File: config.mk
export PLATFORM = ihp-sg13g2
export DESIGN_NAME = multiply_and_saturate
export DESIGN_NICKNAME = d
export VERILOG_FILES = /design/src/rtl/multiply_and_saturate.sv
export SDC_FILE = /design/constraint.sdc
export NUM_CORES = 1
export LEC_CHECK = 0
export ABC_AREA = 0
export BUFFER_PORTS_ARGS = -buffer_cell sg13g2_buf_4
export CAP_MARGIN = 5
export CORE_UTILIZATION = 61
export CTS_CLUSTER_SIZE = 4
export DETAILED_ROUTE_END_ITERATION = 7
export PLACE_DENSITY = 0.87
export SLEW_MARGIN = 5
export SYNTH_ARGS = -nofsm -noshare
export SYNTH_HDL_FRONTEND = slang
export SYNTH_SLANG_ARGS = --single-unit
File: constraint.sdc
create_clock -name clk -period 2.6 [get_ports clk]
set_clock_uncertainty 0.05 [all_clocks]
set_input_delay 0.39 -clock clk [delete_from_list [all_inputs] [get_ports clk]]
set_output_delay 0.39 -clock clk [all_outputs]
set_load 0.05 [all_outputs]
File: src/rtl/multiply_and_saturate.sv
// Rescales a narrow signed sample by a constant factor, saturating to the output range.
// Latency: 4 enabled clock edges from input capture to out/out_valid/sat.
// Backpressure: none beyond en; en=0 freezes every register, including outputs and counter.
module multiply_and_saturate #(
    parameter int IN_WIDTH   = 9,
    parameter int OUT_WIDTH  = 12,
    parameter int MULTIPLIER = 8,
    parameter int CNT_WIDTH  = 16
) (
    input  logic                        clk,
    input  logic                        rst,
    input  logic                        en,
    input  logic                        in_valid,
    input  logic signed [IN_WIDTH-1:0]  in,
    input  logic                        cnt_clr,
    output logic signed [OUT_WIDTH-1:0] out,
    output logic                        out_valid,
    output logic                        sat,
    output logic [CNT_WIDTH-1:0]        sat_count
);

    // Magnitude needs one extra bit so that |-2^(IN_WIDTH-1)| is representable.
    localparam int MW = IN_WIDTH + 1;
    localparam int PW = MW + $clog2(MULTIPLIER + 1);
    // Comparison width: wide enough for both the product and the output limits.
    localparam int CW = ((PW > OUT_WIDTH) ? PW : OUT_WIDTH) + 1;

    localparam logic [PW-1:0]        MULT_K  = PW'(MULTIPLIER);
    localparam logic [CW-1:0]        NEG_LIM = CW'(1) << (OUT_WIDTH - 1);
    localparam logic [CW-1:0]        POS_LIM = NEG_LIM - CW'(1);
    localparam logic [CNT_WIDTH-1:0] CNT_MAX = '1;

    // Stage registers
    logic signed [IN_WIDTH-1:0]  r_s1_dat;
    logic                        r_s1_vld;
    logic                        r_s2_neg;
    logic [MW-1:0]               r_s2_mag;
    logic                        r_s2_vld;
    logic                        r_s3_neg;
    logic [PW-1:0]               r_s3_prod;
    logic                        r_s3_vld;
    logic signed [OUT_WIDTH-1:0] r_out;
    logic                        r_vld;
    logic                        r_sat;
    logic [CNT_WIDTH-1:0]        r_cnt;

    logic [MW-1:0]               w_s1_ext;
    logic [MW-1:0]               w_s1_mag;
    logic [PW-1:0]               w_s2_prod;
    logic [CW-1:0]               w_s3_ext;
    logic                        w_pos_ovf;
    logic                        w_neg_ovf;
    logic                        w_sat;
    logic [OUT_WIDTH-1:0]        w_low;
    logic [OUT_WIDTH-1:0]        w_res;

    assign w_s1_ext  = {r_s1_dat[IN_WIDTH-1], r_s1_dat};
    assign w_s1_mag  = r_s1_dat[IN_WIDTH-1] ? -w_s1_ext : w_s1_ext;
    assign w_s2_prod = {{(PW-MW){1'b0}}, r_s2_mag} * MULT_K;
    assign w_s3_ext  = {{(CW-PW){1'b0}}, r_s3_prod};
    // The negative side reaches one step further: magnitude 2^(OUT_WIDTH-1) is exact.
    assign w_pos_ovf = !r_s3_neg && (w_s3_ext > POS_LIM);
    assign w_neg_ovf = r_s3_neg && (w_s3_ext > NEG_LIM);
    assign w_sat     = w_pos_ovf || w_neg_ovf;
    assign w_low     = w_s3_ext[OUT_WIDTH-1:0];

    // Clip or re-apply the sign; a zero magnitude negates to +0.
    always_comb begin
        w_res = w_low;
        if (w_pos_ovf) begin
            w_res = POS_LIM[OUT_WIDTH-1:0];
        end else if (w_neg_ovf) begin
            w_res = NEG_LIM[OUT_WIDTH-1:0];
        end else if (r_s3_neg) begin
            w_res = -w_low;
        end
    end

    // S1: capture the raw sample and its valid flag.
    always_ff @(posedge clk or posedge rst) begin
        if (rst) begin
            r_s1_dat <= '0;
            r_s1_vld <= 1'b0;
        end else if (en) begin
            r_s1_dat <= in;
            r_s1_vld <= in_valid;
        end
    end

    // S2: split into sign and magnitude.
    always_ff @(posedge clk or posedge rst) begin
        if (rst) begin
            r_s2_neg <= 1'b0;
            r_s2_mag <= '0;
            r_s2_vld <= 1'b0;
        end else if (en) begin
            r_s2_neg <= r_s1_dat[IN_WIDTH-1];
            r_s2_mag <= w_s1_mag;
            r_s2_vld <= r_s1_vld;
        end
    end

    // S3: unsigned scale of the magnitude.
    always_ff @(posedge clk or posedge rst) begin
        if (rst) begin
            r_s3_neg  <= 1'b0;
            r_s3_prod <= '0;
            r_s3_vld  <= 1'b0;
        end else if (en) begin
            r_s3_neg  <= r_s2_neg;
            r_s3_prod <= w_s2_prod;
            r_s3_vld  <= r_s2_vld;
        end
    end

    // S4: register the saturated, signed result.
    always_ff @(posedge clk or posedge rst) begin
        if (rst) begin
            r_out <= '0;
            r_sat <= 1'b0;
            r_vld <= 1'b0;
        end else if (en) begin
            r_out <= w_res;
            r_sat <= w_sat;
            r_vld <= r_s3_vld;
        end
    end

    // Saturation event counter: clear beats increment, and it sticks at all-ones.
    always_ff @(posedge clk or posedge rst) begin
        if (rst) begin
            r_cnt <= '0;
        end else if (en) begin
            if (cnt_clr) begin
                r_cnt <= '0;
            end else if (r_s3_vld && w_sat && (r_cnt != CNT_MAX)) begin
                r_cnt <= r_cnt + 1'b1;
            end
        end
    end

    assign out       = r_out;
    assign out_valid = r_vld;
    assign sat       = r_sat;
    assign sat_count = r_cnt;

endmodule
==> Word-level counts from Yosys, hierarchy flattened <==
Index checks and enable logic that the tools add are counted.
{ "word_totals": {"reg_bits": 64, "in_bits": 14, "output_inout_bits": 30, "word_cells": 32} }
{ "op_classes": {"addsub": 3, "magnitude_cmp": 2, "eq_ne": 1, "n_mux": 6, "reduce_logical": 8} }
{ "op_table": {"columns": ["operator", "count"], "rows": [
  ["12-bit two-way mux", 3],
  ["16-bit two-way mux", 2],
  ["16-bit by 1-bit adder with 16-bit output (second input constant)", 1],
  ["16-bit != test (second input constant)", 1],
  ["13-bit by 11-bit greater-than comparator with 1-bit output (second input constant)", 1],
  ["13-bit by 12-bit greater-than comparator with 1-bit output (second input constant)", 1],
  ["12-bit negation", 1],
  ["10-bit two-way mux", 1],
  ["10-bit negation", 1],
  ["1-bit logical AND", 4],
  ["2-bit AND reduction", 1],
  ["2-bit nonzero test", 1],
  ["1-bit zero test", 1],
  ["1-bit logical OR", 1]
]} }

==> Depth between registers and ports, before layout <==
Gate-level depths: netlist of the first run.
{ "logic_depth": {"ltp_word": 7, "depth_mapped": 7} }

==> Worst setup path after synthesis of the first run <==
OpenSTA, ideal clock, no wires.
{ "synth_timing": {"path_kind": "flip-flop to flip-flop", "from": "reg r_cnt[1], in the netlist sat_count[1]", "to": "reg r_cnt[12], in the netlist sat_count[12]", "setup_ns": 0.119, "arrival_time_ns": 1.186, "required_time_ns": 2.431, "setup_slack_ns": 1.245, "path_stages_with_launch": 6, "n_path_buf": 0, "cell_sequence": "dfrbpq_1 > nand4_1 > nor3_2 > nand3_1 > or4_1 > nand3_1"} }
{ "synth_between": {"elab_chain_cells": 4} }
{ "synth_lines": {"columns": ["item", "line", "rtl"], "rows": [
  ["start: declaration", "45", "logic [CNT_WIDTH-1:0] r_cnt;"],
  ["start signal: assignment", "137", "r_cnt <= r_cnt + 1'b1;"],
  ["parallel branches: the longest is 4 deep, another holds 16-bit by 1-bit adder with 16-bit output", null, null]
]} }
Several ways; the timed one is not identified. The select of a mux whose other input is x is not followed.
A chain may end at the register's enable or synchronous reset.

==> Worst setup path after layout of the first run <==
{ "layout_timing": {"from": "reg r_s3_prod[3]", "to": "reg r_cnt[5], in the netlist sat_count[5]"} }
{ "layout_between": {"elab_chain_cells": 7} }
{ "layout_lines": {"columns": ["item", "line", "rtl"], "rows": [
  ["start: declaration", "40", "logic [PW-1:0] r_s3_prod;"],
  ["start signal: assignment", "111", "r_s3_prod <= w_s2_prod;"],
  ["13-bit by 11-bit greater-than comparator with 1-bit output / 13-bit by 12-bit greater-than comparator with 1-bit output (equally long branches)", "62, 63", null],
  ["1-bit logical AND, on equally long branches", "62, 63", null],
  ["1-bit logical OR (*)", "64", "assign w_sat = w_pos_ovf || w_neg_ovf;"],
  ["1-bit logical AND (*) (2 in series)", "136", "end else if (r_s3_vld && w_sat && (r_cnt != CNT_MAX)) begin"],
  ["2-bit nonzero test (no source line) (*)", null, null],
  ["2-bit AND reduction (no source line) (*)", null, null]
]} }
Mark *: on every way between the ends. The rest lies on a longest branch, timed or not.

==> run_results.csv, run 1 <==
group,metric,value,unit
run_status,status,"finished, violations left",
run_status,violations,"fanout limit",
cells_and_area,diodes,0,
yosys,synth_top_cell_by_area,"dfrbpq_1",
yosys,avgSynthCellArea,18.17,um2
routing,wl_metal4,314,um
routing,topRoutingLayerUsed,"Metal4",
floorplan,start_util,0.6365,
sta,report.final.slew_viol_count,0,
routing,wl_per_cell,25.03,um
worst_setup_path,slowest_stage,"nand3b_1",
cells_and_area,fillers,364,
worst_setup_path,path_buf_inv,0,
pwr,p_seq_frac,0.578,
sta,final.period_utilization,0.5922,
sta,drv_fanout,1,
pwr,power.density,388.8,nW/um2
clock_network,clockBufferDepth,2,
floorplan,tap_cells,0,
clock_network,clock_latency,0.33,ns
yosys,synthesis.nets,313,
sta,fin_crit,1.540,ns
placement,hpwl,6930,um
yosys,synth_area,5432,um2
routing,num_vias,2374,
global_routing,grt_antenna_before_repair,0,
worst_setup_path,crit_chain,"or4_1, nand3b_1, nand3_1, a21oi_1, o21ai_1",
routing,via_per_inst,6.365,
clock_network,cts_hold_buffers,0,
sta,rsz0062_at_grt,"no",
pwr,ir_drop,2.414,mV
floorplan,rows,24,
pwr,intPower,2.022,mW
clock_network,cts_inserted_buffers,17,
floorplan,chipWidth,129.4,um
pwr,power,2.543,mW
cells_and_area,drive_gt1_frac,0.1662,
global_routing,grt_max_degree,17,
cells_and_area,multiInputGateArea,2275,um2
placement,gp_congestion,0.4699,
floorplan,die_area,16740,um2
worst_setup_path,critPathRequiredTime,2.74,ns
routing,drt_pass1_iterations,4,
routing,ant_nets,0,
sta,relSlewSlack,0.8611,
worst_setup_path,critical_path_class,"reg2reg",
clock_network,clock_tree.htree_level_count,4,
worst_setup_path,crit_path_start_kind,"register",
pwr,p_leak,173.2,nW
yosys,netlist.area_leader.share,0.5411,
global_routing,overflow,0,
cells_and_area,fin_util,0.7662,
pwr,p_switching,0.5208,mW
yosys,yosysMostFrequentCell,"dfrbpq_1",
yosys,synth_seq_cells,60,
global_routing,grt_usage,0.08330,
clock_network,clkTransAtPathRegs,0.03,ns
clock_network,ctsRootBufferMaster,"buf_4",
routing,wl,9336,um
floorplan,die_h,129.4,um
global_routing,grt_first_pass_wirelength,15240,um
sta,finalSetupViolations,0,
sta,worst_pin_slew,0.3482,ns
floorplan,ios,44,
yosys,synth_common_cells,"dfrbpq_1 (60), a21oi_1 (26), mux2_1 (26), o21ai_1 (21), nand2_1 (20)",
worst_setup_path,crit_path_end_kind,"register",
yosys,ys_dominant_reg_cell,"dfrbpq_1",
clock_network,post_cts_resized,0,
cells_and_area,area_delta_synth_final,20.37,%
clock_network,clock_sinks,60,
yosys,synth_cells,299,
sta,clock.fmax,649.5,MHz
routing,drc,0,
yosys,synth_cell_types,27,
cells_and_area,ff_latch_area,2939,um2
cells_and_area,nNetsFinal,385,
yosys,synth_area_leaders,"dfrbpq_1 (54%), mux2_1 (8.7%), a21oi_1 (4.3%)",
yosys,yosysSeqAreaShare,0.5411,
pwr,swShare,0.2048,
floorplan,core_area,8535,um2
routing,first_iter_violations,187,
sta,hold_violations,0,
global_routing,first_global_vias,2365,
routing,wl_metal2,5210,um
worst_setup_path,cp_top_family,"simple AND/OR/NAND/NOR gates",
placement,io_buffers,43,
clock_network,cts_tree,"done",
worst_setup_path,max_stage_delay,0.35,ns
routing,routed-wl-metal3,3811,um
min_path,min_path_type,"in2reg",
worst_setup_path,critPathMaxFanout,8,
yosys,ys.warnings.count,1,
pwr,clkPwrFrac,0.285,
worst_setup_path,cp.arrival,1.68,ns
sta,tns,0,ns
run,cap_violations,0,
clock_network,cts_setup_buffers,0,
pwr,combPwrFrac,0.138,
-- worst paths after layout --
check	startpoint	end	slack [ns]	cells after the start
worst max-delay path	r_s3_prod[3]	sat_count[5]	1.06	5
worst min-delay path	in[7]	r_s1_dat[7]	0.18	3
worst max register to register	r_s3_prod[3]	sat_count[5]	1.06	5
worst min register to register	r_s2_mag[5]	r_s2_mag[5]	0.25	2
max in group asynchronous	rst	r_s3_prod[4]	1.50	5
min in group asynchronous	rst	r_s2_mag[8]	0.33	2
-- power by group through the flow --
stage	Clock, mW	Combinational [mW]	Sequential (mW)
after detailed placement	0	0.350	1.48
after CTS	0.737	0.353	1.47
after global placement	0	0.338	1.47
after floorplan	0	0.158	1.54
final	0.724	0.350	1.47
after global routing	0.782	0.376	1.48
-- cells in the final DEF (no fill, tap or decap), types with 2 or more instances in the layout --
cell type / n
nand4_1: 8
nand2_1: 20
buf_1: 27
xnor2_1: 6
nand3_1: 11
dfrbpq_1: 60
or4_1: 7
and3_1: 2
nor2b_1: 12
and4_1: 3
nand2b_1: 6
mux2_1: 26
a221oi_1: 6
a22oi_1: 4
a21o_1: 9
nor2_1: 17
buf_4: 44
nor3_1: 8
or3_1: 6
o21ai_1: 21
buf_8: 16
xor2_1: 4
inv_1: 19
a21oi_1: 26
-- metal layers --
layer | vias to the layer above | GRT usage
Metal2 | 1053 | 0.2276
Metal1 | 1254 | -
Metal4 | 0 | 0
Metal3 | 67 | 0.1186
Metal5 | - | 0
-- tightest hold or removal path: cells and delay by family --
kind            cells  cell delay (ns)
simple gates        1             0.04
buf+inv             1             0.06
compound gates      1             0.04
-- registers in the layout (all words and copies together) (netlist names) --
| register | flops |
|---|---|
| r_s2_neg | 1 |
| sat | 1 |
| r_s3_vld | 1 |
| r_s2_vld | 1 |
| r_s2_mag | 9 |
| r_s3_prod | 9 |
| r_s1_vld | 1 |
| r_s1_dat | 9 |
| r_s3_neg | 1 |
| sat_count | 16 |
| out_valid | 1 |
| out | 10 |
-- area by class of cell --
type	count	share of cell area
clock buffers	17	0.05993
flip-flops and latches	60	0.4495
clock inverters	4	0.003330
multi-input cells	206	0.3479
inverters	15	0.01249
repair buffers	71	0.1268
-- stage by stage --
step	hold slack, ns	cell area, um2	instances	setup WS (ns)
finish	0.1820	6539	373	1.060
detailed placement	0.2445	6125	352	1.068
floorplan	0.2192	5432	299	0.8995
CTS	0.1693	6539	373	1.073
global route	0.1613	6539	373	0.9325
global placement	0.2366	6125	352	1.110
-- cells by family (layout without fill, tap and decap cells) --
logic type      after synthesis  after routing  share of synthesized area
xor+xnor                     10             10                    0.02672
simple gates                104            104                     0.1817
flops                        60             60                     0.5411
mux                          26             26                    0.08684
compound gates               66             66                     0.1236
buf+inv                      33            107                    0.04008
Power figures use the tool's default switching activity.
==> inputs of run 2 (changes only) <==
--- a/config.mk
+++ b/config.mk
@@ -5,13 +5,13 @@
 export SDC_FILE = /design/constraint.sdc
 export NUM_CORES = 1
 export LEC_CHECK = 0
-export ABC_AREA = 0
+export ABC_AREA = 1
 export BUFFER_PORTS_ARGS = -buffer_cell sg13g2_buf_4
 export CAP_MARGIN = 5
-export CORE_UTILIZATION = 61
+export CORE_UTILIZATION = 51
 export CTS_CLUSTER_SIZE = 4
 export DETAILED_ROUTE_END_ITERATION = 7
-export PLACE_DENSITY = 0.87
+export PLACE_DENSITY = 0.77
 export SLEW_MARGIN = 5
 export SYNTH_ARGS = -nofsm -noshare
 export SYNTH_HDL_FRONTEND = slang
==> constraint.sdc (replaced) <==
create_clock -name clk -period 1.3 [get_ports clk]
set_clock_uncertainty 0.05 [all_clocks]
set_input_delay 0.195 -clock clk [delete_from_list [all_inputs] [get_ports clk]]
set_output_delay 0.195 -clock clk [all_outputs]
set_load 0.05 [all_outputs]
==> run 2 against run 1 <==
  * The flow finishes with violations (fanout limit, setup timing)
  * First-iteration DRC count shrank 27%
  * Critical path type unchanged
  * Largest cell class unchanged
  * Worst hold slack lost 0.16 ns
  * Synthesized area shrank 1.0%
  * Maximum frequency shrank 3.5%
==> run_results.csv, run 2 <==
group,metric,value,unit
placement,hpwl,6822,um
cells_and_area,diodes,0,
clock_network,clock_tree.htree_level_count,4,
sta,relSlewSlack,0.9168,
cells_and_area,mostFrequentLayoutCell,"buf_1",
yosys,synth_cell_types,19,
yosys,synth_cells,345,
cells_and_area,fillers,466,
floorplan,start_util,0.5352,
min_path,hp-start,"en",
routing,wl_metal2,5235,um
worst_setup_path,crit_path_end_kind,"register",
global_routing,grt_max_degree,17,
routing,ant_nets,0,
worst_setup_path,reg2reg_from,"sat_count[3]",
sta,drv_fanout,1,
sta,finalSetupViolations,16,
floorplan,rows,26,
routing,wl_metal4,168,um
run_status,status,"finished, violations left",
global_routing,overflow,0,
clock_network,clockBufferDepth,2,
routing,drt_pass1_iterations,4,
pwr,ir_drop,5.020,mV
yosys,yosysMostFrequentCell,"dfrbpq_1",
sta,worst_slack,-0.2955,ns
min_path,holdPathStages,3,
yosys,ys.warnings.count,1,
yosys,ys_dominant_reg_cell,"dfrbpq_1",
routing,via_per_inst,5.173,
routing,num_vias,2483,
routing,routed-wl-metal3,3677,um
routing,drc,0,
routing,wl_per_cell,18.92,um
sta,worst_pin_slew,0.2086,ns
cells_and_area,most-common-layout-cells,"buf_1 (64), dfrbpq_1 (57), inv_1 (44), buf_4 (44), nor2_1 (42)",
floorplan,die_area,18960,um2
sta,rsz0062_at_grt,"yes",
worst_setup_path,cp.arrival,1.76,ns
sta,fin_crit,1.596,ns
min_path,hold_path_end,"sat_count[15]",
yosys,synth_area_leaders,"dfrbpq_1 (55%), nand2_1 (7.0%), nor2_1 (6.2%)",
run_status,violations,"fanout limit, setup timing",
worst_setup_path,critPathMaxFanout,6,
sta,hold_violations,0,
worst_setup_path,critical_path_class,"reg2reg",
clock_network,clock_latency,0.33,ns
pwr,power.density,694.4,nW/um2
floorplan,core_area,10050,um2
pwr,power,4.972,mW
floorplan,tap_cells,0,
clock_network,cts_inserted_buffers,17,
clock_network,cts_tree,"done",
cells_and_area,nNetsFinal,492,
routing,first_iter_violations,137,
global_routing,first_global_vias,2513,
cells_and_area,area_delta_synth_final,33.13,%
yosys,synth_area,5378,um2
yosys,synthesis.nets,359,
placement,gp_congestion,0.4726,
yosys,avgSynthCellArea,15.59,um2
routing,wl,9081,um
placement,dp_slack,-0.2756,ns
yosys,synth_seq_cells,60,
sta,final.period_utilization,1.227,
worst_setup_path,r2r_setup_slack,-0.30,ns
yosys,netlist.area_leader.share,0.5466,
global_routing,grt_first_pass_wirelength,15000,um
clock_network,clock_sinks,60,
floorplan,die_h,137.7,um
worst_setup_path,critPathRequiredTime,1.46,ns
run,cap_violations,0,
yosys,synth_common_cells,"dfrbpq_1 (60), nand2_1 (52), nor2_1 (46), inv_1 (44), nand2_2 (23)",
cells_and_area,drive_gt1_frac,0.2521,
cells_and_area,largest_register_ffs,16,
sta,report.final.slew_viol_count,0,
global_routing,grt_antenna_before_repair,0,
cells_and_area,multiInputGateArea,2143,um2
placement,io_buffers,43,
min_path,min_path_type,"in2reg",
clock_network,clkTransAtPathRegs,0.03,ns
worst_setup_path,reg2reg_depth,13,
pwr,p_leak,235.4,nW
worst_setup_path,r2r_end,"sat_count[11]",
sta,clock.fmax,626.8,MHz
clock_network,ctsRootBufferMaster,"buf_4",
global_routing,grt_usage,0.06927,
floorplan,ios,44,
routing,topRoutingLayerUsed,"Metal4",
worst_setup_path,crit_path_start_kind,"register",
yosys,yosysSeqAreaShare,0.5466,
cells_and_area,ff_latch_area,2945,um2
floorplan,chipWidth,137.7,um
yosys,synth_top_cell_by_area,"dfrbpq_1",
-- run 2: repair_timing --
action | in CTS | in global routing
endpoints found under the hold margin | 10 | 1
gates resized for setup | 11 | 13
hold buffers | 10 | 1
pin swaps | 0 | 1
cloned | 0 | 0
setup buffers | 5 | 4
setup endpoints to repair | 17 | 24
-- run 2: cell families after synthesis --
logic type,count (synthesis),share of synthesized area
muxes,5,0.01687
and+or+nand+nor,163,0.2547
buffers and inverters,59,0.06815
xor gates and xnor gates,13,0.03509
AOI/OAI and AO/OA,45,0.07856
DFF,60,0.5466
-- run 2: worst max-delay path, cell delays in order (launching register included) --
cell and delay [ns]:
dfrbpq_1 0.19, inv_2 0.04, nor3_2 0.12, nand4_1 0.16, nor3_2 0.13, nand4_1 0.16
nor3_2 0.10, nand3_1 0.11, nand2_1 0.07, nand2_2 0.08, nand2_2 0.08, buf_8 0.10
nand2_2 0.05, nand2_2 0.03
-- run 2: routing by layer --
layer   vias to the layer above  GRT usage
Metal1                     1416          -
Metal2                     1030     0.1831
Metal3                       37     0.1040
Metal4                        0          0
Metal5                        -          0
-- run 2: how the worst max path moves through the flow --
stage / startpoint / to
finish: sat_count[3] / sat_count[11]
global route: sat_count[3] / sat_count[3]
CTS: sat_count[1] / sat_count[0]
detailed placement: sat_count[2] / sat_count[15]
global placement: sat_count[1] / sat_count[14]
floorplan: sat_count[0] / sat_count[0]
-- run 2: final cells by class --
class                   count  share of cell area
multi-input cells         226              0.2993
repair buffers            129              0.1972
clock buffers              17             0.05474
clock inverters             4            0.003041
flip-flops and latches     60              0.4113
inverters                  44             0.03447
-- run 2: power breakdown --
group	internal, mW	switching, mW
sequential	2.74	0.0807
clock	0.934	0.500
combinational	0.301	0.414
-- run 2: stage by stage --
| stage | std cells | area [um2] | setup TNS (ns) | hold WS [ns] | utilization |
|---|---|---|---|---|---|
| final | 480 | 7160 | -4.568 | 0.02544 | 0.7125 |
| after global routing | 480 | 7160 | -6.867 | 0.01917 | 0.7125 |
| after CTS | 475 | 7073 | -4.184 | 0.003626 | 0.7039 |
| after detailed placement | 439 | 6405 | -3.958 | 0.2309 | 0.6374 |
| after global placement | 439 | 6405 | -2.306 | 0.2273 | 0.6374 |
| after floorplan | 345 | 5380 | -9.088 | 0.2176 | - |
==> inputs of run 3 (changes only) <==
--- a/config.mk
+++ b/config.mk
@@ -12,6 +12,7 @@
 export CTS_CLUSTER_SIZE = 4
 export DETAILED_ROUTE_END_ITERATION = 7
 export PLACE_DENSITY = 0.77
+export REMOVE_ABC_BUFFERS = 1
 export SLEW_MARGIN = 5
 export SYNTH_ARGS = -nofsm -noshare
 export SYNTH_HDL_FRONTEND = slang
==> constraint.sdc (replaced) <==
create_clock -name clk -period 1.3 [get_ports clk]
set_clock_uncertainty 0.05 [all_clocks]
set_input_delay 0.065 -clock clk [delete_from_list [all_inputs] [get_ports clk]]
set_output_delay 0.065 -clock clk [all_outputs]
set_load 0.05 [all_outputs]
==> run 3 against run 2 <==
  * The flow still finishes with violations (fanout limit, setup timing)
  * Non-clock buffer count unchanged
  * Clock power hardly changed
  * Maximum frequency is 0.58% lower
  * Setup slack got worse by 0.0094 ns
  * Critical path type unchanged
==> run_results.csv, run 3 (synthesized netlist as in run 2, its figures left out) <==
group,metric,value,unit
floorplan,tap_cells,0,
clock_network,clock_latency,0.33,ns
sta,fin_crit,1.605,ns
routing,drt_pass1_iterations,4,
worst_setup_path,critical_path_class,"reg2reg",
routing,num_vias,2534,
sta,final.period_utilization,1.235,
worst_setup_path,crit_path_end_kind,"register",
worst_setup_path,crit_chain,"nand2_2, nor3_2, nand4_1, nor3_2, nand4_1, buf_2, nor3_2, nand3_1, nand2_1, nand2_2, nand2_2, buf_8, nand2_2, nand2_2",
floorplan,die_h,137.7,um
routing,ant_nets,0,
routing,drc,0,
clock_network,ctsRootBufferMaster,"buf_4",
clock_network,cts_tree,"done",
run_status,violations,"fanout limit, setup timing",
min_path,holdPathStages,4,
pwr,p_leak,236.4,nW
floorplan,chipWidth,137.7,um
clock_network,clkTransAtPathRegs,0.03,ns
worst_setup_path,crit_path_start_kind,"register",
routing,wl_per_cell,18.84,um
placement,io_buffers,43,
run_status,status,"finished, violations left",
clock_network,clock_tree.htree_level_count,4,
pwr,power.density,698.6,nW/um2
cells_and_area,most-common-layout-cells,"buf_1 (64), dfrbpq_1 (59), nand2_1 (48)",
routing,wl_metal4,206,um
floorplan,core_area,10050,um2
sta,finalSetupViolations,16,
worst_setup_path,cp.arrival,1.77,ns
global_routing,grt_first_pass_wirelength,15520,um
routing,via_per_inst,5.279,
cells_and_area,largest_register_ffs,16,
sta,hold_violations,0,
sta,rsz0062_at_grt,"yes",
cells_and_area,area_delta_synth_final,32.46,%
global_routing,grt_usage,0.07147,
min_path,min_path_type,"in2reg",
sta,report.final.slew_viol_count,0,
sta,worst_slack,-0.3049,ns
run,cap_violations,0,
global_routing,overflow,0,
cells_and_area,nNetsFinal,492,
clock_network,cts_inserted_buffers,17,
routing,wl,9045,um
placement,gp_congestion,0.4719,
routing,routed-wl-metal3,3709,um
worst_setup_path,critPathMaxFanout,8,
global_routing,grt_antenna_before_repair,0,
placement,hpwl,6800,um
sta,tns,-4.762,ns
pwr,ir_drop,5.487,mV
placement,dp_slack,-0.3023,ns
cells_and_area,drive_gt1_frac,0.2208,
routing,wl_metal2,5129,um
sta,worst_pin_slew,0.2569,ns
sta,drv_fanout,1,
floorplan,rows,26,
floorplan,die_area,18960,um2
cells_and_area,mostFrequentLayoutCell,"buf_1",
sta,relSlewSlack,0.8975,
cells_and_area,diodes,0,
worst_setup_path,max_stage_delay,0.19,ns
worst_setup_path,slowest_stage,"dfrbpq_1",
worst_setup_path,reg2reg_depth,14,
sta,clock.fmax,623.1,MHz
global_routing,grt_max_degree,17,
routing,first_iter_violations,172,
floorplan,start_util,0.5352,
worst_setup_path,critPathRequiredTime,1.46,ns
clock_network,clockBufferDepth,2,
clock_network,clock_sinks,60,
global_routing,first_global_vias,2590,
floorplan,ios,44,
worst_setup_path,crit_top_cell,"nand2_2",
worst_setup_path,r2r_setup_slack,-0.30,ns
[run 3: changes by cell type in the layout (fill, tap and decap cells not counted), sizes merged]
cell / before / now
buf: 135 / 133
dlygate4sd3: 11 / 13
[run 3: what timing repair did]
item,4_1_cts,5_1_grt
setup buffers,8,5
pin swaps,0,2
resized for setup,4,8
setup endpoints to repair,18,24
gates cloned,0,0
endpoints found under the hold margin,14,0
hold buffers,13,0
[run 3: through the flow]
step | power [mW] | hold slack [ns] | std cells | area, um2 | utilization
2_1_floorplan | 3.240 | 0.08684 | 330 | 5251 | -
3_5_place_dp | 3.517 | 0.1798 | 435 | 6372 | 0.6342
4_1_cts | 5.012 | 0.2155 | 477 | 7073 | 0.7039
5_1_grt | 5.184 | 0.1995 | 480 | 7123 | 0.7089
6_report | 4.977 | 0.2238 | 480 | 7123 | 0.7089
3_3_place_gp | 3.499 | 0.1766 | 434 | 6365 | 0.6334
[run 3: where the power goes]
group / switching (mW) / total (mW) / internal [mW]
logic: 0.411 / 0.709 / 0.298
clock network: 0.517 / 1.45 / 0.934
registers: 0.0768 / 2.82 / 2.74
total: 1.01 / 4.98 / 3.97
[run 3: per-layer routing]
metal   track usage  up-vias  share of wire
Metal5            0        -              0
Metal2       0.1945     1070           0.57
Metal4            0        0          0.023
Metal3       0.1031       45           0.41
Metal1            -     1419              -
[run 3: worst max-delay path: cells and delay by family (launching register included)]
| kind | cells | cell delay [ns] |
|---|---|---|
| flops | 1 | 0.19 |
| simple gates | 12 | 1.03 |
| buf+inv | 2 | 0.21 |
[run 3: cell type report]
class / instances / area, um2
Sequential cell: 60 / 2941
Fill cell: 470 / 2925
Clock inverter: 4 / 21.77
Inverter: 44 / 243.1
Timing Repair Buffer: 129 / 1417
Clock buffer: 17 / 391.9
Multi-Input combinational cell: 226 / 2108
[run 3: final timing paths]
path                                   start           end
worst max-delay path            sat_count[1]  sat_count[3]
worst min-delay path                   in[8]   r_s1_dat[8]
worst max register to register  sat_count[1]  sat_count[3]
worst min register to register      r_s2_neg      r_s3_neg
max in group asynchronous                rst  sat_count[5]
min in group asynchronous                rst   r_s1_dat[0]
